This run uses the ASAP7 PDK with modified .lib files. The gates' delay, capacitance and power values were changed, so the results differ from those of the original ASAP7. The other PDK files (.lef, .gds, wire RC) are unchanged.

## src/rtl/gcd_controller.sv

```systemverilog
// Euclidean GCD sequencer driving a modulo_divisor stage through a start/done handshake.
// Optional iteration cap is enabled by defining GCD_ITER_LIMIT_EN.
module gcd_controller #(
    parameter int WIDTH    = 32,
    parameter int ITER_W   = 6,
    parameter int MAX_ITER = 47
) (
    input  logic              clk,
    input  logic              rst_n,
    input  logic              in_valid,
    output logic              in_ready,
    input  logic [WIDTH-1:0]  in_a,
    input  logic [WIDTH-1:0]  in_b,
    output logic              md_start,
    output logic [WIDTH-1:0]  md_dividend,
    output logic [WIDTH-1:0]  md_divisor,
    input  logic [WIDTH-1:0]  md_remainder,
    input  logic              md_done,
    output logic              out_valid,
    input  logic              out_ready,
    output logic [WIDTH-1:0]  out_gcd,
    output logic [ITER_W-1:0] out_iters,
    output logic              out_err
);

    localparam logic [2:0] ST_IDLE  = 3'd0;
    localparam logic [2:0] ST_CHECK = 3'd1;
    localparam logic [2:0] ST_ISSUE = 3'd2;
    localparam logic [2:0] ST_WAIT  = 3'd3;
    localparam logic [2:0] ST_OUT   = 3'd4;

`ifdef GCD_ITER_LIMIT_EN
    localparam logic LIMIT_EN = 1'b1;
`else
    localparam logic LIMIT_EN = 1'b0;
`endif

    logic [2:0]        state_r;
    logic [WIDTH-1:0]  a_r;
    logic [WIDTH-1:0]  b_r;
    logic [ITER_W-1:0] iters_r;
    logic              in_ready_r;
    logic              md_start_r;
    logic [WIDTH-1:0]  md_dividend_r;
    logic [WIDTH-1:0]  md_divisor_r;
    logic              out_valid_r;
    logic [WIDTH-1:0]  out_gcd_r;
    logic [ITER_W-1:0] out_iters_r;
    logic              out_err_r;
    logic              cap_hit_s;

    function automatic logic [ITER_W-1:0] sat_inc(input logic [ITER_W-1:0] v);
        if (&v) begin
            return v;
        end else begin
            return v + {{(ITER_W-1){1'b0}}, 1'b1};
        end
    endfunction

    // Iteration cap comparison; constant-false when the cap is compiled out
    always_comb begin
        cap_hit_s = 1'b0;
        if (LIMIT_EN && (iters_r == ITER_W'(MAX_ITER))) begin
            cap_hit_s = 1'b1;
        end else begin
            cap_hit_s = 1'b0;
        end
    end

    // Sequencer state, operand registers and registered handshake outputs
    always_ff @(posedge clk or negedge rst_n) begin
        if (!rst_n) begin
            state_r       <= ST_IDLE;
            a_r           <= {WIDTH{1'b0}};
            b_r           <= {WIDTH{1'b0}};
            iters_r       <= {ITER_W{1'b0}};
            in_ready_r    <= 1'b1;
            md_start_r    <= 1'b0;
            md_dividend_r <= {WIDTH{1'b0}};
            md_divisor_r  <= {WIDTH{1'b0}};
            out_valid_r   <= 1'b0;
            out_gcd_r     <= {WIDTH{1'b0}};
            out_iters_r   <= {ITER_W{1'b0}};
            out_err_r     <= 1'b0;
        end else begin
            md_start_r <= 1'b0;
            case (state_r)
                ST_IDLE: begin
                    if (in_valid && in_ready_r) begin
                        a_r        <= in_a;
                        b_r        <= in_b;
                        iters_r    <= {ITER_W{1'b0}};
                        in_ready_r <= 1'b0;
                        state_r    <= ST_CHECK;
                    end
                end
                ST_CHECK: begin
                    if (b_r == {WIDTH{1'b0}}) begin
                        out_gcd_r   <= a_r;
                        out_iters_r <= iters_r;
                        out_err_r   <= 1'b0;
                        out_valid_r <= 1'b1;
                        state_r     <= ST_OUT;
                    end else if (cap_hit_s) begin
                        out_gcd_r   <= {WIDTH{1'b0}};
                        out_iters_r <= iters_r;
                        out_err_r   <= 1'b1;
                        out_valid_r <= 1'b1;
                        state_r     <= ST_OUT;
                    end else begin
                        // b is non-zero here, so the divisor never sees a zero divisor
                        md_start_r    <= 1'b1;
                        md_dividend_r <= a_r;
                        md_divisor_r  <= b_r;
                        state_r       <= ST_ISSUE;
                    end
                end
                ST_ISSUE: begin
                    state_r <= ST_WAIT;
                end
                ST_WAIT: begin
                    if (md_done) begin
                        a_r     <= b_r;
                        b_r     <= md_remainder;
                        iters_r <= sat_inc(iters_r);
                        state_r <= ST_CHECK;
                    end
                end
                ST_OUT: begin
                    if (out_ready) begin
                        out_valid_r <= 1'b0;
                        in_ready_r  <= 1'b1;
                        state_r     <= ST_IDLE;
                    end
                end
                default: begin
                    out_valid_r <= 1'b0;
                    in_ready_r  <= 1'b1;
                    state_r     <= ST_IDLE;
                end
            endcase
        end
    end

    assign in_ready    = in_ready_r;
    assign md_start    = md_start_r;
    assign md_dividend = md_dividend_r;
    assign md_divisor  = md_divisor_r;
    assign out_valid   = out_valid_r;
    assign out_gcd     = out_gcd_r;
    assign out_iters   = out_iters_r;
    assign out_err     = out_err_r;

endmodule

```

## config.mk

```make
export PLATFORM = asap7
export DESIGN_NAME = gcd_controller
export DESIGN_NICKNAME = d
export VERILOG_FILES = /design/src/rtl/gcd_controller.sv
export SDC_FILE = /design/constraint.sdc
export NUM_CORES = 1
export LEC_CHECK = 0
export ABC_CLOCK_PERIOD_IN_PS = 302
export BC_NLDM_LIB_FILES = /design/modified/asap7sc7p5t_AO_RVT_FF_nldm_211120.lib /design/modified/asap7sc7p5t_INVBUF_RVT_FF_nldm_220122.lib /design/modified/asap7sc7p5t_OA_RVT_FF_nldm_211120.lib /design/modified/asap7sc7p5t_SIMPLE_RVT_FF_nldm_211120.lib /design/modified/asap7sc7p5t_SEQ_RVT_FF_nldm_220123.lib
export CELL_PAD_IN_SITES_DETAIL_PLACEMENT = 2
export CELL_PAD_IN_SITES_GLOBAL_PLACEMENT = 2
export CORE_UTILIZATION = 42
export CORNER = BC
export DETAILED_ROUTE_END_ITERATION = 8
export DONT_BUFFER_PORTS = 1
export PLACE_DENSITY_LB_ADDON = 0.15
export SETUP_SLACK_MARGIN = 30.0
export SLEW_MARGIN = 20
export SYNTH_ARGS = -nofsm -noshare
export SYNTH_HDL_FRONTEND = slang
export SYNTH_SLANG_ARGS = --single-unit
```

## constraint.sdc

```tcl
# times in ps, capacitances in fF
create_clock -name clk -period 302 [get_ports clk]
set_input_delay 15.1 -clock clk [delete_from_list [all_inputs] [get_ports clk]]
set_output_delay 15.1 -clock clk [all_outputs]
set_load 1 [all_outputs]
```

## asap7_excerpts/config.mk

```make
# Some lines of asap7/config.mk
# The design's config.mk overrides what is set with ?=.
export DONT_USE_CELLS          = *x1p*_ASAP7* *xp*_ASAP7*
export DONT_USE_CELLS          += SDF* ICG*
export IO_PLACER_H             ?= M4
export IO_PLACER_V             ?= M5
export MIN_ROUTING_LAYER       ?= M2
export MIN_CLK_ROUTING_LAYER   ?= M4
export MAX_ROUTING_LAYER       ?= M7
```

## asap7_excerpts/tech.lef

```lef
# Some lines of asap7/lef/asap7_tech_1x_201209.lef
LAYER M2
  TYPE ROUTING ;
  DIRECTION HORIZONTAL ;
  WIDTH 0.018 ;
  PITCH 0.045 0.036 ;
END M2
LAYER M3
  TYPE ROUTING ;
  DIRECTION VERTICAL ;
  PITCH 0.036 ;
  WIDTH 0.018 ;
END M3
LAYER M4
  TYPE ROUTING ;
  DIRECTION HORIZONTAL ;
  PITCH 0.048 ;
  WIDTH 0.024 ;
END M4
LAYER M5
  TYPE ROUTING ;
  DIRECTION VERTICAL ;
  PITCH 0.048 ;
  WIDTH 0.024 ;
END M5
LAYER M6
  TYPE ROUTING ;
  DIRECTION HORIZONTAL ;
  PITCH 0.064 ;
  WIDTH 0.032 ;
END M6
LAYER M7
  TYPE ROUTING ;
  DIRECTION VERTICAL ;
  PITCH 0.064 ;
  WIDTH 0.032 ;
  TYPE ROUTING ;
  DIRECTION VERTICAL ;
END M7
# Some lines of asap7/lef/asap7sc7p5t_28_R_1x_220121a.lef
SITE asap7sc7p5t
  CLASS CORE ;
  SIZE 0.054 BY 0.270 ;
END asap7sc7p5t
```

## asap7_excerpts/setRC.tcl

```tcl
# Some lines of asap7/setRC.tcl
# Resistance in kohm and capacitance in fF, per um of wire. Final timing uses extracted values instead.
set_layer_rc -layer M2 -resistance 4.62311E-02 -capacitance 1.84542E-01
set_layer_rc -layer M3 -resistance 3.63251E-02 -capacitance 1.53955E-01
set_layer_rc -layer M4 -resistance 2.03083E-02 -capacitance 1.89434E-01
set_layer_rc -layer M5 -resistance 1.93005E-02 -capacitance 1.71593E-01
set_layer_rc -layer M6 -resistance 1.18619E-02 -capacitance 1.76146E-01
set_layer_rc -layer M7 -resistance 1.25311E-02 -capacitance 1.47030E-01
set_wire_rc -signal -resistance 3.23151E-02 -capacitance 1.73323E-01
set_wire_rc -clock -resistance 5.13971E-02 -capacitance 1.44549E-01
```

## asap7_excerpts/modified/cells.lib

```liberty
/* modified .lib: these are not the original PDK's values */
/* An excerpt, not the whole library; the values are the modified ones that the flow read. Cells:
   for some kinds of gate, the type with the most instances after synthesis (run 1). Some cells of
   the worst setup path after synthesis (run 1) are included. Some of that path's arcs have their
   delay table, with only the index points near the path's slews and loads. Further tables are
   examples, with their first few index points only. Units and nominal conditions, the same in each
   file, are given once. Other cells, attributes and tables are omitted. */
/* /design/modified/asap7sc7p5t_AO_RVT_FF_nldm_211120.lib (modified) */
library (asap7sc7p5t_AO_RVT_FF_nldm_211120) {
  delay_model : table_lookup;
  capacitive_load_unit (1,ff);
  leakage_power_unit : "1pW";
  time_unit : "1ps";
  voltage_unit : "1V";
  nom_voltage : 0.77;
  lu_table_template (delay_template_7x7_x1) {
    variable_1 : input_net_transition;
    variable_2 : total_output_net_capacitance;
  }
  power_lut_template (power_template_7x7_x1) {
    variable_1 : input_transition_time;
    variable_2 : total_output_net_capacitance;
  }
  cell (AOI21x1_ASAP7_75t_R) {
    area : 0.11664;
    leakage_power () {
      value : 151.89;
    }
    pin (Y) {
      direction : output;
      function : "(!A1 * !B) + (!A2 * !B)";
      timing () {
        related_pin : "A2";
        timing_sense : negative_unate;
        timing_type : combinational;
        cell_rise (delay_template_7x7_x1) {
          index_1 ("10, 20");
          index_2 ("0.72, 1.44");
          values ( \
            "7.98567, 9.70315", \
            "9.6319, 11.6162" \
          );
        }
      }
      internal_power () {
        related_pin : "B";
        when : "(!A1 * !A2)";
        rise_power (power_template_7x7_x1) {
          index_1 ("5, 10");
          index_2 ("0.36, 0.72, 1.44");
          values ( \
            "0.318304, 0.32299, 0.327861", \
            "0.312947, 0.315547, 0.320134" \
          );
        }
      }
    }
    pin (A1) {
      direction : input;
      capacitance : 1.1778;
    }
    pin (A2) {
      direction : input;
      capacitance : 1.03528;
    }
    pin (B) {
      direction : input;
      capacitance : 1.17954;
    }
  }
}
/* /design/modified/asap7sc7p5t_INVBUF_RVT_FF_nldm_220122.lib (modified) */
library (asap7sc7p5t_INVBUF_RVT_FF_nldm_211120) {
  lu_table_template (delay_template_7x7_x1) {
    variable_1 : input_net_transition;
    variable_2 : total_output_net_capacitance;
  }
  cell (BUFx12f_ASAP7_75t_R) {
    area : 0.26244;
    pin (Y) {
      direction : output;
      function : "A";
      timing () {
        related_pin : "A";
        timing_sense : positive_unate;
        timing_type : combinational;
        cell_fall (delay_template_7x7_x1) {
          index_1 ("10, 20, 40");
          index_2 ("5.76, 11.52, 23.04, 46.08");
          values ( \
            "19.6738, 22.1563, 26.3264, 33.6823", \
            "23.9479, 26.4495, 30.6443, 38.0202", \
            "30.1385, 32.7683, 37.102, 44.6065" \
          );
        }
      }
    }
    pin (A) {
      direction : input;
      capacitance : 2.80989;
    }
  }
  cell (BUFx2_ASAP7_75t_R) {
    area : 0.0729;
    leakage_power () {
      value : 134.817;
    }
    pin (Y) {
      direction : output;
      function : "A";
    }
    pin (A) {
      direction : input;
      capacitance : 0.623205;
    }
  }
  cell (INVx1_ASAP7_75t_R) {
    area : 0.04374;
    leakage_power () {
      value : 38.4871;
    }
    pin (Y) {
      direction : output;
      function : "!A";
      timing () {
        related_pin : "A";
        timing_sense : negative_unate;
        timing_type : combinational;
        cell_rise (delay_template_7x7_x1) {
          index_1 ("5, 10");
          index_2 ("0.72, 1.44, 2.88");
          values ( \
            "5.61139, 7.74504, 11.9231", \
            "7.20825, 9.56193, 13.7211" \
          );
        }
      }
    }
    pin (A) {
      direction : input;
      capacitance : 0.717902;
    }
  }
}
/* /design/modified/asap7sc7p5t_OA_RVT_FF_nldm_211120.lib (modified) */
library (asap7sc7p5t_OA_RVT_FF_nldm_211120) {
  lu_table_template (delay_template_7x7_x1) {
    variable_1 : input_net_transition;
    variable_2 : total_output_net_capacitance;
  }
  cell (OA211x2_ASAP7_75t_R) {
    area : 0.11664;
    leakage_power () {
      value : 195.569;
    }
    pin (Y) {
      direction : output;
      function : "(A1 * B * C) + (A2 * B * C)";
      timing () {
        related_pin : "A1";
        timing_sense : positive_unate;
        timing_type : combinational;
        cell_rise (delay_template_7x7_x1) {
          index_1 ("5, 10, 20");
          index_2 ("1.44, 2.88");
          values ( \
            "17.0359, 19.5743", \
            "18.2853, 20.7394", \
            "20.6906, 23.2044" \
          );
        }
      }
    }
    pin (A1) {
      direction : input;
      capacitance : 0.757632;
    }
    pin (A2) {
      direction : input;
      capacitance : 0.798587;
    }
    pin (B) {
      direction : input;
      capacitance : 0.611824;
    }
    pin (C) {
      direction : input;
      capacitance : 0.626165;
    }
  }
}
/* /design/modified/asap7sc7p5t_SIMPLE_RVT_FF_nldm_211120.lib (modified) */
library (asap7sc7p5t_SIMPLE_RVT_FF_nldm_250407) {
  lu_table_template (delay_template_7x7) {
    variable_1 : input_net_transition;
    variable_2 : total_output_net_capacitance;
  }
  power_lut_template (power_template_7x7) {
    variable_1 : input_transition_time;
    variable_2 : total_output_net_capacitance;
  }
  cell (AND2x2_ASAP7_75t_R) {
    area : 0.08748;
    pin (Y) {
      direction : output;
      function : "(A * B)";
      timing () {
        related_pin : "B";
        timing_sense : positive_unate;
        timing_type : combinational;
        cell_rise (delay_template_7x7) {
          index_1 ("10, 20, 40");
          index_2 ("1.44, 2.88");
          values ( \
            "22.4104, 25.9111", \
            "26.1436, 29.6425", \
            "31.08, 34.6496" \
          );
        }
      }
    }
    pin (A) {
      direction : input;
      capacitance : 0.62208;
    }
    pin (B) {
      direction : input;
      capacitance : 0.634712;
    }
  }
  cell (AND3x1_ASAP7_75t_R) {
    area : 0.08748;
    cell_leakage_power : 85.1166;
    leakage_power () {
      value : 85.1166;
    }
    pin (Y) {
      direction : output;
      function : "(A * B * C)";
      internal_power () {
        related_pin : "C";
        rise_power (power_template_7x7) {
          index_1 ("5, 10");
          index_2 ("0.72, 1.44, 2.88");
          values ( \
            "0.325912, 0.334763, 0.345443", \
            "0.316302, 0.325058, 0.335771" \
          );
        }
      }
    }
    pin (A) {
      direction : input;
      capacitance : 0.718654;
    }
    pin (B) {
      direction : input;
      capacitance : 0.673692;
    }
    pin (C) {
      direction : input;
      capacitance : 0.709959;
    }
  }
  cell (AND4x2_ASAP7_75t_R) {
    area : 0.11664;
    pin (Y) {
      direction : output;
      function : "(A * B * C * D)";
      timing () {
        related_pin : "D";
        timing_sense : positive_unate;
        timing_type : combinational;
        cell_rise (delay_template_7x7) {
          index_1 ("5, 10");
          index_2 ("2.88, 5.76");
          values ( \
            "41.3895, 48.8475", \
            "42.2636, 49.719" \
          );
        }
      }
    }
    pin (A) {
      direction : input;
      capacitance : 0.722533;
    }
    pin (B) {
      direction : input;
      capacitance : 0.675006;
    }
    pin (C) {
      direction : input;
      capacitance : 0.672504;
    }
    pin (D) {
      direction : input;
      capacitance : 0.692008;
    }
  }
  cell (NAND2x1_ASAP7_75t_R) {
    area : 0.08748;
    cell_leakage_power : 81.0553;
    leakage_power () {
      value : 81.0553;
    }
    pin (Y) {
      direction : output;
      function : "(!A) + (!B)";
    }
    pin (A) {
      direction : input;
      capacitance : 1.04661;
    }
    pin (B) {
      direction : input;
      capacitance : 1.04813;
    }
  }
  cell (NAND2x2_ASAP7_75t_R) {
    area : 0.1458;
    pin (Y) {
      direction : output;
      function : "(!A) + (!B)";
      timing () {
        related_pin : "A";
        timing_sense : negative_unate;
        timing_type : combinational;
        cell_fall (delay_template_7x7) {
          index_1 ("20, 40, 80");
          index_2 ("1.44, 2.88, 5.76, 11.52");
          values ( \
            "9.89708, 12.4459, 16.9259, 24.9285", \
            "11.5866, 14.8354, 20.2178, 29.3533", \
            "12.8739, 17.2679, 24.3976, 35.629" \
          );
        }
      }
    }
    pin (A) {
      direction : input;
      capacitance : 2.03612;
    }
    pin (B) {
      direction : input;
      capacitance : 2.15511;
    }
  }
  cell (NOR2x1_ASAP7_75t_R) {
    area : 0.08748;
    cell_leakage_power : 48.1665;
    leakage_power () {
      value : 48.1665;
    }
    pin (Y) {
      direction : output;
      function : "(!A * !B)";
      timing () {
        related_pin : "A";
        timing_sense : negative_unate;
        timing_type : combinational;
        cell_rise (delay_template_7x7) {
          index_1 ("5, 10");
          index_2 ("0.72, 1.44");
          values ( \
            "8.78647, 11.2328", \
            "10.3647, 12.8891" \
          );
        }
      }
    }
    pin (A) {
      direction : input;
      capacitance : 1.27464;
    }
    pin (B) {
      direction : input;
      capacitance : 1.2919;
    }
  }
  cell (OR5x1_ASAP7_75t_R) {
    area : 0.11664;
    cell_leakage_power : 91.3577;
    leakage_power () {
      value : 91.3577;
    }
    pin (Y) {
      direction : output;
      function : "(A) + (B) + (C) + (D) + (E)";
      timing () {
        related_pin : "A";
        timing_sense : positive_unate;
        timing_type : combinational;
        cell_rise (delay_template_7x7) {
          index_1 ("5, 10, 20");
          index_2 ("0.72, 1.44");
          values ( \
            "11.45, 13.4957", \
            "12.9009, 14.9463", \
            "15.3009, 17.3683" \
          );
        }
      }
    }
    pin (A) {
      direction : input;
      capacitance : 0.81697;
    }
    pin (B) {
      direction : input;
      capacitance : 0.752368;
    }
    pin (C) {
      direction : input;
      capacitance : 0.749483;
    }
    pin (D) {
      direction : input;
      capacitance : 0.750067;
    }
    pin (E) {
      direction : input;
      capacitance : 0.808775;
    }
  }
  cell (TIEHIx1_ASAP7_75t_R) {
    area : 0.04374;
    cell_leakage_power : 1.15025;
    leakage_power () {
      value : 1.15025;
    }
    pin (H) {
      direction : output;
      function : "1";
    }
  }
}
/* /design/modified/asap7sc7p5t_SEQ_RVT_FF_nldm_220123.lib (modified) */
library (asap7sc7p5t_SEQ_RVT_FF_nldm_220123) {
  lu_table_template (delay_template_7x7) {
    variable_1 : input_net_transition;
    variable_2 : total_output_net_capacitance;
  }
  power_lut_template (passive_power_template_7x1) {
    variable_1 : input_transition_time;
  }
  cell (DFFASRHQNx1_ASAP7_75t_R) {
    area : 0.37908;
    leakage_power () {
      value : 324.141;
    }
    pin (QN) {
      direction : output;
      function : "IQN";
      timing () {
        related_pin : "CLK";
        timing_sense : non_unate;
        timing_type : rising_edge;
        cell_rise (delay_template_7x7) {
          index_1 ("5, 10, 20");
          index_2 ("2.88, 5.76");
          values ( \
            "41.2118, 49.8252", \
            "42.5717, 51.1834", \
            "44.9816, 53.5959" \
          );
        }
      }
    }
    pin (CLK) {
      direction : input;
      capacitance : 0.69435;
      internal_power () {
        when : "(!D * !RESETN * !SETN * !QN)";
        rise_power (passive_power_template_7x1) {
          index_1 ("5, 10");
          values ( \
            "0.42816, 0.421965" \
          );
        }
      }
    }
    pin (D) {
      direction : input;
      capacitance : 0.860332;
    }
    pin (RESETN) {
      direction : input;
      capacitance : 1.10801;
    }
    pin (SETN) {
      direction : input;
      capacitance : 1.60695;
    }
    ff (IQN,IQNN) {
      clear : "!SETN";
      clocked_on : "CLK";
      next_state : "!D";
      preset : "!RESETN";
    }
  }
}
```

# results with the modified .lib
==> After elaboration in Yosys (flattened, before gate mapping) <==
Cells that the tools add are included.
Widths: inputs -> output; s select.
{ "word_totals": {"word_cells": 65, "mem_bits_ro": 0, "register_bits": 179, "out_inout_bits": 106, "mem_count": 0, "mem_bits_rw": 0, "latch_bits": 0} }
{ "op_classes": {"n_shift": 0, "bitwise_logic": 3, "muxes": 26, "reduce_logical": 14, "addsub": 1, "order_cmp": 0, "div_mod_pow": 0, "n_eq_ne": 9, "mul": 0} }
{ "ops": {"columns": ["op", "n"], "rows": [
  ["$mux 32", 5],
  ["$pmux 32 s2", 2],
  ["$logic_not 32->1", 1],
  ["$mux 6", 4],
  ["$pmux 3 s5", 1],
  ["$mux 3", 4],
  ["$pmux 6 s2", 1],
  ["$reduce_and 3->1", 4],
  ["$ne 2x2->1 const B", 5],
  ["$mux 1", 7],
  ["$add 6x1->6 const B", 1],
  ["$eq 3x2->1 const B", 2],
  ["$pmux 1 s3", 2],
  ["$reduce_and 6->1", 1],
  ["$reduce_or 3->1", 2],
  ["$reduce_and 2->1", 2],
  ["$reduce_and 4->1", 1],
  ["$eq 3x1->1 const B", 1],
  ["$eq 3x3->1 const B", 1],
  ["$logic_not 3->1", 1],
  ["$not 1->1", 3],
  ["$reduce_bool 2->1", 1],
  ["$logic_and 1x1->1", 1]
]} }

==> Logic depth before layout (Yosys ltp) <==
Gate-level depths: netlist (run 1).
{ "logic_depth": {"ltp_word": 4, "ltp_mapped": 8, "ltp_nobuf": 6} }

==> Least setup slack after synthesis (run 1) <==
Ideal clock, no wire load.
{ "synth_path": {"path_type": "register to register", "from": "register b_r[11]", "to": "register out_gcd_r[11], in the netlist out_gcd[11]", "path_buffers": 2, "arrival_ps": 227.5, "setup_time_ps": 13.4, "stages_incl_launch_ff": 8, "setup_slack_ps": 61.1, "cell_sequence": "DFFASRHQNx1 AND4x1 AND2x2 AND4x2 NAND2x2 BUFx12f BUFx12f AOI21x1"} }
{ "synth_via": {"elab_chain_len": 2} }
{ "synth_lines": {"columns": ["element", "line", "source"], "rows": [
  ["from (decl)", "40", "logic [WIDTH-1:0] b_r;"],
  ["from (signal assigned)", "75", "b_r <= {WIDTH{1'b0}};"],
  ["from (signal assigned)", "91", "b_r <= in_b;"],
  ["from (signal assigned)", "124", "b_r <= md_remainder;"],
  ["$logic_not 32->1", "98", "if (b_r == {WIDTH{1'b0}}) begin"],
  ["$reduce_and 2->1 (no line)", null, null],
  ["to (signal assigned)", "82", "out_gcd_r <= {WIDTH{1'b0}};"],
  ["to (signal assigned)", "99", "out_gcd_r <= a_r;"],
  ["to (signal assigned)", "105", "out_gcd_r <= {WIDTH{1'b0}};"],
  ["to (decl)", "47", "logic [WIDTH-1:0] out_gcd_r;"]
]} }
No other way between the ends.
A chain may end at the register's enable or synchronous reset.

==> Final worst setup path (run 1) <==
{ "layout_path": {"from": "register state_r[0]", "to": "register b_r[19]"} }
{ "layout_via": {"elab_chain_len": 3, "elab_cells_between_ends": 7, "classes_between": "eq/ne (3); mux (1); reduce/logical (3)"} }
{ "layout_lines": {"columns": ["element", "line", "source"], "rows": [
  ["from (decl)", "38", "logic [2:0] state_r;"],
  ["from (signal assigned)", "73", "state_r <= ST_IDLE;"],
  ["from (signal assigned)", "94", "state_r <= ST_CHECK;"],
  ["from (signal assigned)", "103", "state_r <= ST_OUT;"],
  ["$eq 3x2->1 or $logic_not 3->1 (tied branches)", "87", "case (state_r)"],
  ["$ne 2x2->1 (no line) or $reduce_bool 2->1 (tied branches)", null, null],
  ["$reduce_and 3->1 (no line)", null, null]
]} }
Several ways; a longest one is shown, not always the timed one.

==> The excerpt's cells in the synthesized netlist (run 1) <==
{ "synth_cell_usage": {"columns": ["cell", "n", "total_area_um2"], "rows": [
  ["DFFASRHQNx1", 178, 67.476],
  ["AOI21x1", 161, 18.779],
  ["INVx1", 146, 6.386],
  ["AND3x1", 100, 8.748],
  ["NAND2x1", 73, 6.386],
  ["OA211x2", 64, 7.465],
  ["BUFx2", 37, 2.697],
  ["AND2x2", 8, 0.700],
  ["NOR2x1", 8, 0.700],
  ["BUFx12f", 3, 0.787],
  ["OR5x1", 2, 0.233],
  ["NAND2x2", 1, 0.146],
  ["AND4x2", 1, 0.117],
  ["TIEHIx1", 1, 0.044],
  ["types not in the excerpt (17)", 73, 7.319],
  ["all cells", 856, 127.983]
]} }

==> Slew, load and delay along the worst setup path after synthesis (run 1) <==
Ideal clock, no wire load.
{ "synth_launch": {"path_type": "register to register", "launch_clk_at_ps": 0.0} }
{ "synth_path_arcs": {"columns": ["cell", "pins", "edges", "input_slew_ps", "fanout", "load_cap_fF", "arc_delay_ps"], "rows": [
  ["DFFASRHQNx1", "CLK->QN", "rise->rise", 0.0, 4, 3.31, 41.1],
  ["AND4x1", "B->Y", "rise->rise", 26.6, 2, 1.68, 39.1],
  ["AND2x2", "B->Y", "rise->rise", 23.0, 1, 0.69, 25.0],
  ["AND4x2", "D->Y", "rise->rise", 9.3, 5, 5.03, 47.7],
  ["NAND2x2", "A->Y", "rise->fall", 32.2, 2, 3.55, 15.1],
  ["BUFx12f", "A->Y", "fall->fall", 19.7, 10, 13.13, 26.9],
  ["BUFx12f", "A->Y", "fall->fall", 14.8, 10, 10.35, 23.7],
  ["AOI21x1", "A2->Y", "fall->rise", 12.7, 1, 0.86, 8.8]
]} }
{ "synth_capture": {"arrival_ps": 227.5, "t_required_ps": 288.6, "setup_slack_ps": 61.1} }

# results with the modified .lib
==> results of run 1 <==
[worst min-delay path: cells and delay by family]
kind                   cells  cell delay (ps)
AOI/OAI and AO/OA          2               23
buffers and inverters      5               75
[worst paths after layout]
| kind | endpoint | start | slack [ps] |
|---|---|---|---|
| worst max-delay path | b_r[19] | state_r[0] | 18 |
| worst min-delay path | b_r[25] | in_b[25] | 4 |
| worst max register to register | b_r[19] | state_r[0] | 18 |
| worst min register to register | md_dividend[10] | md_dividend[10] | 36 |
| max in group asynchronous | in_ready | rst_n | 175 |
| min in group asynchronous | a_r[12] | rst_n | 13 |
[state kept, by name (all words and copies together), names as in the netlist]
signal       cells
md_start         1
out_valid        1
out_iters        6
out_gcd         32
md_dividend     32
state_r          3
a_r             32
md_divisor      32
in_ready         1
b_r             32
iters_r          6
[layer usage]
layer | part of all wire [%] | vias to the layer above
M1 | - | 3855
M2 | 30 | 6725
M3 | 58 | 922
M4 | 8.2 | 168
M5 | 3.9 | 0
M6 | 0 | 0
M7 | 0 | -
[cells in the mapped netlist]
master | n | area share [%]
AND2x2 | 8 | 0.55
AND2x4 | 1 | 0.11
AND3x1 | 100 | 6.8
AND4x1 | 11 | 0.88
AND4x2 | 1 | 0.091
AO21x1 | 16 | 1.1
AO221x1 | 1 | 0.11
AO32x1 | 3 | 0.27
AOI21x1 | 161 | 15
BUFx12f | 3 | 0.62
BUFx2 | 37 | 2.1
BUFx3 | 18 | 1.2
BUFx4f | 5 | 0.46
BUFx6f | 2 | 0.23
DFFASRHQNx1 | 178 | 53
INVx1 | 146 | 5.0
NAND2x1 | 73 | 5.0
NAND2x2 | 1 | 0.11
NAND3x1 | 1 | 0.13
NOR2x1 | 8 | 0.55
OA211x2 | 64 | 5.8
OA21x2 | 8 | 0.64
OA22x2 | 1 | 0.11
OAI21x1 | 1 | 0.091
OAI22x1 | 1 | 0.11
OR2x2 | 1 | 0.068
OR3x1 | 1 | 0.068
OR4x1 | 1 | 0.080
OR5x1 | 2 | 0.18
TIEHIx1 | 1 | 0.034
TIELOx1 | 1 | 0.034
[cell type report]
cell class / count / area share, %
clock buffer: 20 / 2.45
clock inverter: 10 / 0.560
inverter: 146 / 3.61
multi-input combinational: 465 / 27.4
sequential: 178 / 38.1
tap: 128 / 2.11
tie: 179 / 4.42
timing repair buffer: 472 / 21.3
[stage by stage]
stage	setup slack [ps]	cells	util [%]	cell area (µm²)	power (W)
after floorplan	61.1	1033	-	136	0.00338
after global placement	30.2	1122	45.6	137	0.00356
after detailed placement	28.0	1122	45.6	137	0.00358
after CTS	29.0	1390	53.2	160	0.00465
after global routing	17.3	1598	58.9	177	0.00514
final	18.4	1598	58.9	177	0.00504
[kinds of logic after synthesis]
| family | Yosys count |
|---|---|
| AOI/OAI and AO/OA | 256 |
| other | 2 |
| buffers and inverters | 211 |
| DFF | 178 |
| and+or+nand+nor | 209 |
[power by group]
part / switching [W] / leakage, nW / internal (W)
clock network: 0.000438 / 7.14 / 0.000510
registers: 0.000397 / 35.6 / 0.00167
logic: 0.00117 / 102 / 0.000851
total: 0.00200 / 145 / 0.00304
[timing repair]
action / CTS / global route
setup buffers: 6 / 25
cloned: 0 / 3
setup endpoints to repair: 52 / 141
hold buffers: 232 / 178
endpoints found under the hold margin: 253 / 217
pin swaps: 0 / 7
gates resized for setup: 0 / 19
==> results.md, run 1 <==
* Simple-Gate Fraction of Synth Area at 14.6%
* Peak Freq at ~3500 MHz
* Synthesized-area fraction occupied by xor and xnor cells at 0%
* Most frequent cells in the layout: BUFx2, DFFASRHQNx1, TIEHIx1
* Hold Violations, Final at 0
* WP buf/inv at 1
* Initial Utilization at between 40% and 50%
* CP arrival at approximately 370 ps
* Routed length per instance at between 3 and 4 µm
* H-tree Lvls at 4
* Worst R2R Path Depth at 6
* Area Overhead vs Synth at 38.3%
* Number of max-cap violations at 0
* Worst Path Max Fanout at 21
* Largest net degree at the start of global routing at about 180
* Yosys synthesis warning count at 1
* Multi-input logic area at 48.5 µm²
* Drt initial violations at approximately 280
* Final worst hold slack at 3.64 ps
* GR Util M2 at approximately a quarter
* Hold depth at 7
* Fillcell total at roughly 2.1k
* Clk root buf: BUFx4
* Detailed-routed wire length on M4 at around 420 µm
* Synthesized netlist cell count at 856
* NumNets Final at approximately 1.6k
* M3 wire length at ~3 mm
* Clock sink count at roughly 180
* Final setup fails at 0
* Routed Antenna Nets at 0
* Worst Skew at 9.88 ps
* Reg clk slew, reported paths at 24 ps
* TritonRoute pass-1 iters at 4
* Synthesized area at roughly 130 µm²
* Crit start category: flip-flop
* Fin. max-slew vios at 0
* Drt drc at 0
* First-pass GRT wire length at slightly below 6 mm
* Vias at ~12k
* WL final at 5.17 mm
* Post-synthesis compound-gate area fraction at between 20 and 25%
* Pwr per Cell Area at around 28,000 nW/µm²
* DR vias/cell at 7.30
* Largest family of logic cells by synthesized area: compound AO/OA/AOI/OAI gates
* Area of the die at 379 µm²
* Die X at 19.5 µm
* Least-Margin Pin Slew at around 220 ps
* N_diodes at 0
* Most common cell after layout, fill and taps aside: BUFx2
* Relative slew slack at between 30% and 40%
* Number of buffers created by CTS at 17
* Core Area at roughly 300 µm²
* CTS tree: done
* FF+latch count, synth at 178
* Sequential share of the synthesized area at between 50% and 60%
* Final setup TNS at 0 ps
* Routing usage on M3 at 27.7%
* Count of different cell masters after synthesis at 31
* Register Area at around 67 µm²
* GR peak layer: M3
* DPL Wire Length at about 2.2 mm
* Final worst path period need at between 200 and 300 ps
* M2 wire length at between 1.5 and 2 mm
* CP Depth at 6
* I/O Pins at roughly 210
* GR Util M4 at 3.33%
* I/O Buffers at 0
* Hold WC Path Type: input port to flip-flop
* Unrepaired setup endpoints after global routing: true
* Syn avg cell area at 0.150 µm²
* GRT Total Usage at between 10% and 20%
* Max clock buf depth at 2
* Die height at 19.5 µm
* Run status: complete, no violations
* Period Utilization, post-route at about 94%
* Adder-Cell Fraction of Synth Area at 0%
* Vias in the first global route at about 10k
* VDD IR max at roughly 9.1 mV
* Slowest stage delay, CP at approximately 55 ps
* Cells along the critical path: AND2x2 > AO32x1 > AND2x6 > BUFx6f > OA211x2 > AOI21x1
* Crit Path Category: flip-flop to flip-flop
* Worst-skew pair later-pin latency at ~100 ps
* Lkg Pwr at ~140 nW
* Share of cells above drive strength 1 at between 40 and 50%
* RD Place Congestion at roughly 0.54
* Slowest CP cell: DFFASRHQNx1
* Row count at 64
* Crit path max-delay family: compound AO/OA/AOI/OAI gates
* Required time worst endpoint at about 390 ps
* Gr ovfl total at 0
* CP Capture Type: flip-flop
Power figures use the tool's default switching activity.
==> run 2, diff against run 1 <==
==> constraint.sdc (replaced) <==
# times in ps, capacitances in fF
create_clock -name clk -period 302 [get_ports clk]
set_input_delay 45.3 -clock clk [delete_from_list [all_inputs] [get_ports clk]]
set_output_delay 45.3 -clock clk [all_outputs]
set_load 1 [all_outputs]
# results with the modified .lib
==> results.md, run 2 (same netlist as run 1, synthesis figures left out) <==
* Vias at ~11k
* I/O Buffers at 0
* Hold depth at 5
* Crit start category: flip-flop
* Crit Path Category: flip-flop to flip-flop
* Clk root buf: BUFx4
* Die height at ~19 µm
* Multi-input logic area at 48.7 µm²
* DPL Wire Length at approximately 2.2 mm
* Hold Crit Start: md_remainder[29]
* Hold Path Sink: b_r[29]
* Hold WC Path Type: input port to flip-flop
* Worst Skew at 9.44 ps
* Number of max-cap violations at 0
* Hold Violations, Final at 0
* Number of buffers created by CTS at 17
* Drt drc at 0
* Reg2reg setup slack at between 15 and 20 ps
* Relative slew slack at 8.41%
* Worst reg2reg path startpoint: state_r[0]
* Most common cell after layout, fill and taps aside: BUFx2
* Row count at 64
* DR vias/cell at ~7.2
* Most frequent cells in the layout: BUFx2, DFFASRHQNx1, TIEHIx1
* I/O Pins at just over 200
* Gr ovfl total at 0
* Period Utilization, post-route at a little over nine tenths
* NumNets Final at 1,426
* Final worst path period need at 284 ps
* WL final at between 4 and 5 mm
* CTS tree: done
* Unrepaired setup endpoints after global routing: true
* VDD IR max at about 9.6 mV
* Fillcell total at 2,069
* Worst Path Max Fanout at 45
* Pwr per Cell Area at a little under 30,000 nW/µm²
* Area Overhead vs Synth at 31.0%
* Core Area at about 300 µm²
* Drt initial violations at around 240
* Routed Antenna Nets at 0
* CP Capture Type: flip-flop
* Worst-skew pair later-pin latency at about 100 ps
* Required time worst endpoint at ~380 ps
* Die X at slightly below 20 µm
* CP arrival at approximately 370 ps
* TritonRoute pass-1 iters at 4
* Critical path origin: state_r[0]
* Register Area at around 67 µm²
* Share of cells above drive strength 1 at 34.2%
* RD Place Congestion at ~0.54
* Routed length per instance at a little under 3 µm
* Least-Margin Pin Slew at a little under 300 ps
* Run status: complete, no violations
* Area of the die at roughly 380 µm²
* Initial Utilization at 42.6%
* Reg clk slew, reported paths at 24 ps
* Final worst hold slack at approximately 4.0 ps
* First-pass GRT wire length at around 5.8 mm
* H-tree Lvls at 4
* GRT Total Usage at between 10% and 20%
* Peak Freq at 3520 MHz
* Lkg Pwr at ~140 nW
* Vias in the first global route at approximately 10k
* Clock sink count at between 150 and 200
* Final setup fails at 0
* Largest net degree at the start of global routing at between 150 and 200
* Worst r2r dst: md_divisor[29]
* Final setup TNS at 0 ps
* N_diodes at 0
* Max clock buf depth at 2
* Worst R2R Path Depth at 5
* Fin. max-slew vios at 0
run 2: cell types whose count changed in the layout (fill, tap and decap cells not counted):
cell,delta
AO32x2,+1
BUFx24,+2
AO32x1,-1
BUFx16f,-2
AND2x2,-1
BUFx2,-130
BUFx4f,+4
AND2x4,+1
AND2x6,+1
BUFx3,-9
run 2: how the worst max path moves through the flow:
stage                                 to  depth (start not counted)
after CTS                    out_gcd[16]                          6
after detailed placement     out_gcd[16]                          6
after global routing      md_divisor[29]                          5
final                     md_divisor[29]                          5
after global placement       out_gcd[18]                          6
after floorplan              out_gcd[11]                          7
run 2: through the flow:
| step | std cells | util [%] | cell area (µm²) | total power [W] | setup WS, ps |
|---|---|---|---|---|---|
| floorplan | 1033 | - | 136 | 0.00338 | 61.1 |
| global placement | 1122 | 45.6 | 137 | 0.00356 | 30.2 |
| detailed placement | 1122 | 45.6 | 137 | 0.00358 | 28.0 |
| CTS | 1390 | 53.2 | 160 | 0.00466 | 29.0 |
| global route | 1464 | 55.8 | 168 | 0.00502 | 14.3 |
| finish | 1464 | 55.8 | 168 | 0.00490 | 18.1 |
run 2: area by class of cell:
cell class | instances | area share (%)
Tie cell | 179 | 4.67
Clock buffer | 20 | 2.58
Multi-Input combinational cell | 466 | 29.1
Sequential cell | 178 | 40.3
Inverter | 146 | 3.81
Tap cell | 128 | 2.23
Clock inverter | 10 | 0.591
Timing Repair Buffer | 337 | 16.8
run 2: critical path, stage by stage, from the launching register on:
cell and delay, ps:
DFFASRHQNx1 56, INVx1 26, AND3x4 57, BUFx12f 38
AND3x1 42, AOI21x1 12
run 2: layer usage:
| layer | wire [µm] | track usage, % |
|---|---|---|
| M5 | 149 | 3.07 |
| M3 | 2360 | 28.1 |
| M2 | 1400 | 25.2 |
| M4 | 349 | 3.45 |
| M6 | 0 | 0 |
| M7 | 0 | 0 |
run 2: where the power goes:
group	internal, W	switching, W
Clock	0.000509	0.000431
Sequential	0.00168	0.000376
Combinational	0.000815	0.00109
run 2: what timing repair did:
item / in CTS / in global routing
endpoints found under the hold margin: 253 / 114
pin swaps: 0 / 7
setup buffers: 6 / 20
gates cloned: 0 / 4
gates resized for setup: 0 / 26
hold buffers: 232 / 48
endpoints found under the setup margin: 52 / 151
==> run 3, diff against run 2 <==
--- a/config.mk
+++ b/config.mk
@@ -12,4 +12,5 @@
 export CORE_UTILIZATION = 42
 export CORNER = BC
+export CTS_CLUSTER_SIZE = 16
 export DETAILED_ROUTE_END_ITERATION = 8
 export DONT_BUFFER_PORTS = 1
==> constraint.sdc (replaced) <==
# times in ps, capacitances in fF
create_clock -name clk -period 302 [get_ports clk]
set_input_delay 30.2 -clock clk [delete_from_list [all_inputs] [get_ports clk]]
set_output_delay 30.2 -clock clk [all_outputs]
set_load 1 [all_outputs]
# results with the modified .lib
==> results.md, run 3 (same netlist as run 1, synthesis figures left out) <==
* Share of cells above drive strength 1 at between 30 and 40%
* Run status: complete, no violations
* Gr ovfl total at 0
* Crit Path Category: flip-flop to flip-flop
* GRT Total Usage at 12.0%
* Least-Margin Pin Slew at around 230 ps
* Clk root buf: BUFx4
* Period Utilization, post-route at 91.7%
* Most common cell after layout, fill and taps aside: BUFx2
* Area of the die at 379 µm²
* TritonRoute pass-1 iters at 4
* Non-Filler Instances at 1,516
* Worst Skew at 9.09 ps
* I/O Buffers at 0
* Hold Violations, Final at 0
* Die X at between 15 and 20 µm
* Reg clk slew, reported paths at approximately 27 ps
* Core Area at roughly 300 µm²
* Vias at approximately 11k
* Lkg Pwr at 140 nW
* Required time worst endpoint at approximately 400 ps
* NumNets Final at 1,478
* Max clock buf depth at 2
* Vias in the first global route at between 9k and 10k
* CP arrival at between 300 and 400 ps
* VDD IR max at roughly 9.4 mV
* Fillcell total at 2,129
* Final setup fails at 0
* CP Capture Type: flip-flop
* Post-layout util at a little under three fifths
* H-tree Lvls at 4
* I/O Pins at approximately 210
* First-pass GRT wire length at around 5.7 mm
* Final setup TNS at 0 ps
* Clock sink count at between 150 and 200
* RD Place Congestion at approximately 0.54
* Routed length per instance at 2.96 µm
* Most frequent cells in the layout: BUFx2, DFFASRHQNx1, TIEHIx1
* Pwr per Cell Area at a little under 30,000 nW/µm²
* Fin. max-slew vios at 0
* Final worst path period need at around 280 ps
* DR vias/cell at 7.14
* Worst-skew pair later-pin latency at approximately 100 ps
* WL final at between 4 and 5 mm
* Unrepaired setup endpoints after global routing: true
* Crit start category: flip-flop
* Relative slew slack at around 30%
* N_diodes at 0
* Largest net degree at the start of global routing at around 180
* Drt initial violations at between 200 and 250
* Die height at just under 20 µm
* Number of buffers created by CTS at 17
* Final setup margin at approximately 25 ps
* CTS tree: done
* Placed insts at between 1k and 1.5k
* Peak Freq at 3610 MHz
* DPL Wire Length at 2.19 mm
* Worst Path Max Fanout at 14
* Initial Utilization at between 40% and 50%
* Area Overhead vs Synth at 33.9%
* Drt drc at 0
* DP Worst Slack at approximately 28 ps
* Routed Antenna Nets at 0
* Number of max-cap violations at 0
* Hold WC Path Type: input port to flip-flop
* Row count at 64
run 3: cell types whose count changed in the layout (fill, tap and decap cells not counted):
cell     delta
BUFx12f     +1
BUFx3      +14
BUFx4       +1
BUFx6f      -3
BUFx2      +42
BUFx16f     +1
BUFx4f      -3
BUFx24      -1
run 3: worst max-delay path: stages (launching register included):
cell         delay (ps)
DFFASRHQNx1          50
AND4x1               46
AND2x2               26
AND4x2               44
BUFx6f               28
BUFx12f              24
AND3x1               34
AOI21x1              10
run 3: worst paths after layout:
kind	end	start	slack, ps	depth (start not counted)
setup / recovery	out_gcd[30]	b_r[3]	25	7
setup reg to reg	out_gcd[30]	b_r[3]	25	7
hold / removal	b_r[1]	in_b[1]	2	6
hold reg to reg	out_gcd[22]	out_gcd[22]	36	1
min in group asynchronous	md_dividend[13]	rst_n	5	4
max in group asynchronous	in_ready	rst_n	83	5
run 3: final cells by class:
class,instances,area (µm²),share of cell area [%]
sequential,178,67.5,39.4
multi-input combinational,466,48.7,28.4
timing repair buffer,389,31.9,18.6
tie,179,7.83,4.57
inverter,146,6.39,3.73
clock buffer,20,4.33,2.53
tap,128,3.73,2.18
clock inverter,10,0.991,0.579
run 3: where the power goes:
part,switching (W),leakage [nW],internal [W]
Clock,0.000437,7.14,0.000509
Sequential,0.000371,35.6,0.00167
Combinational,0.00113,97.1,0.000869
run 3: timing repair:
item,CTS,global route
hold buffers,233,89
endpoints found under the hold margin,253,136
setup endpoints to repair,52,144
pin swaps,0,7
setup buffers,6,29
gates resized for setup,0,20
cloned,0,5
run 3: per-stage QoR:
| step | hold slack (ps) | instance area, µm² | total power, W |
|---|---|---|---|
| after floorplan | 7.25 | 136 | 0.00338 |
| after global placement | 25.7 | 137 | 0.00356 |
| after detailed placement | 23.7 | 137 | 0.00358 |
| after CTS | -79.4 | 160 | 0.00466 |
| after global routing | -0.573 | 171 | 0.00510 |
| final | 1.96 | 171 | 0.00499 |
run 3: metal layers:
layer / routed length (µm) / up-vias / track usage (%)
M7: 0 / - / 0
M6: 0 / 0 / 0
M5: 148 / 0 / 2.88
M4: 375 / 133 / 3.34
M3: 2540 / 739 / 27.2
M2: 1430 / 6267 / 24.8
M1: - / 3692 / -
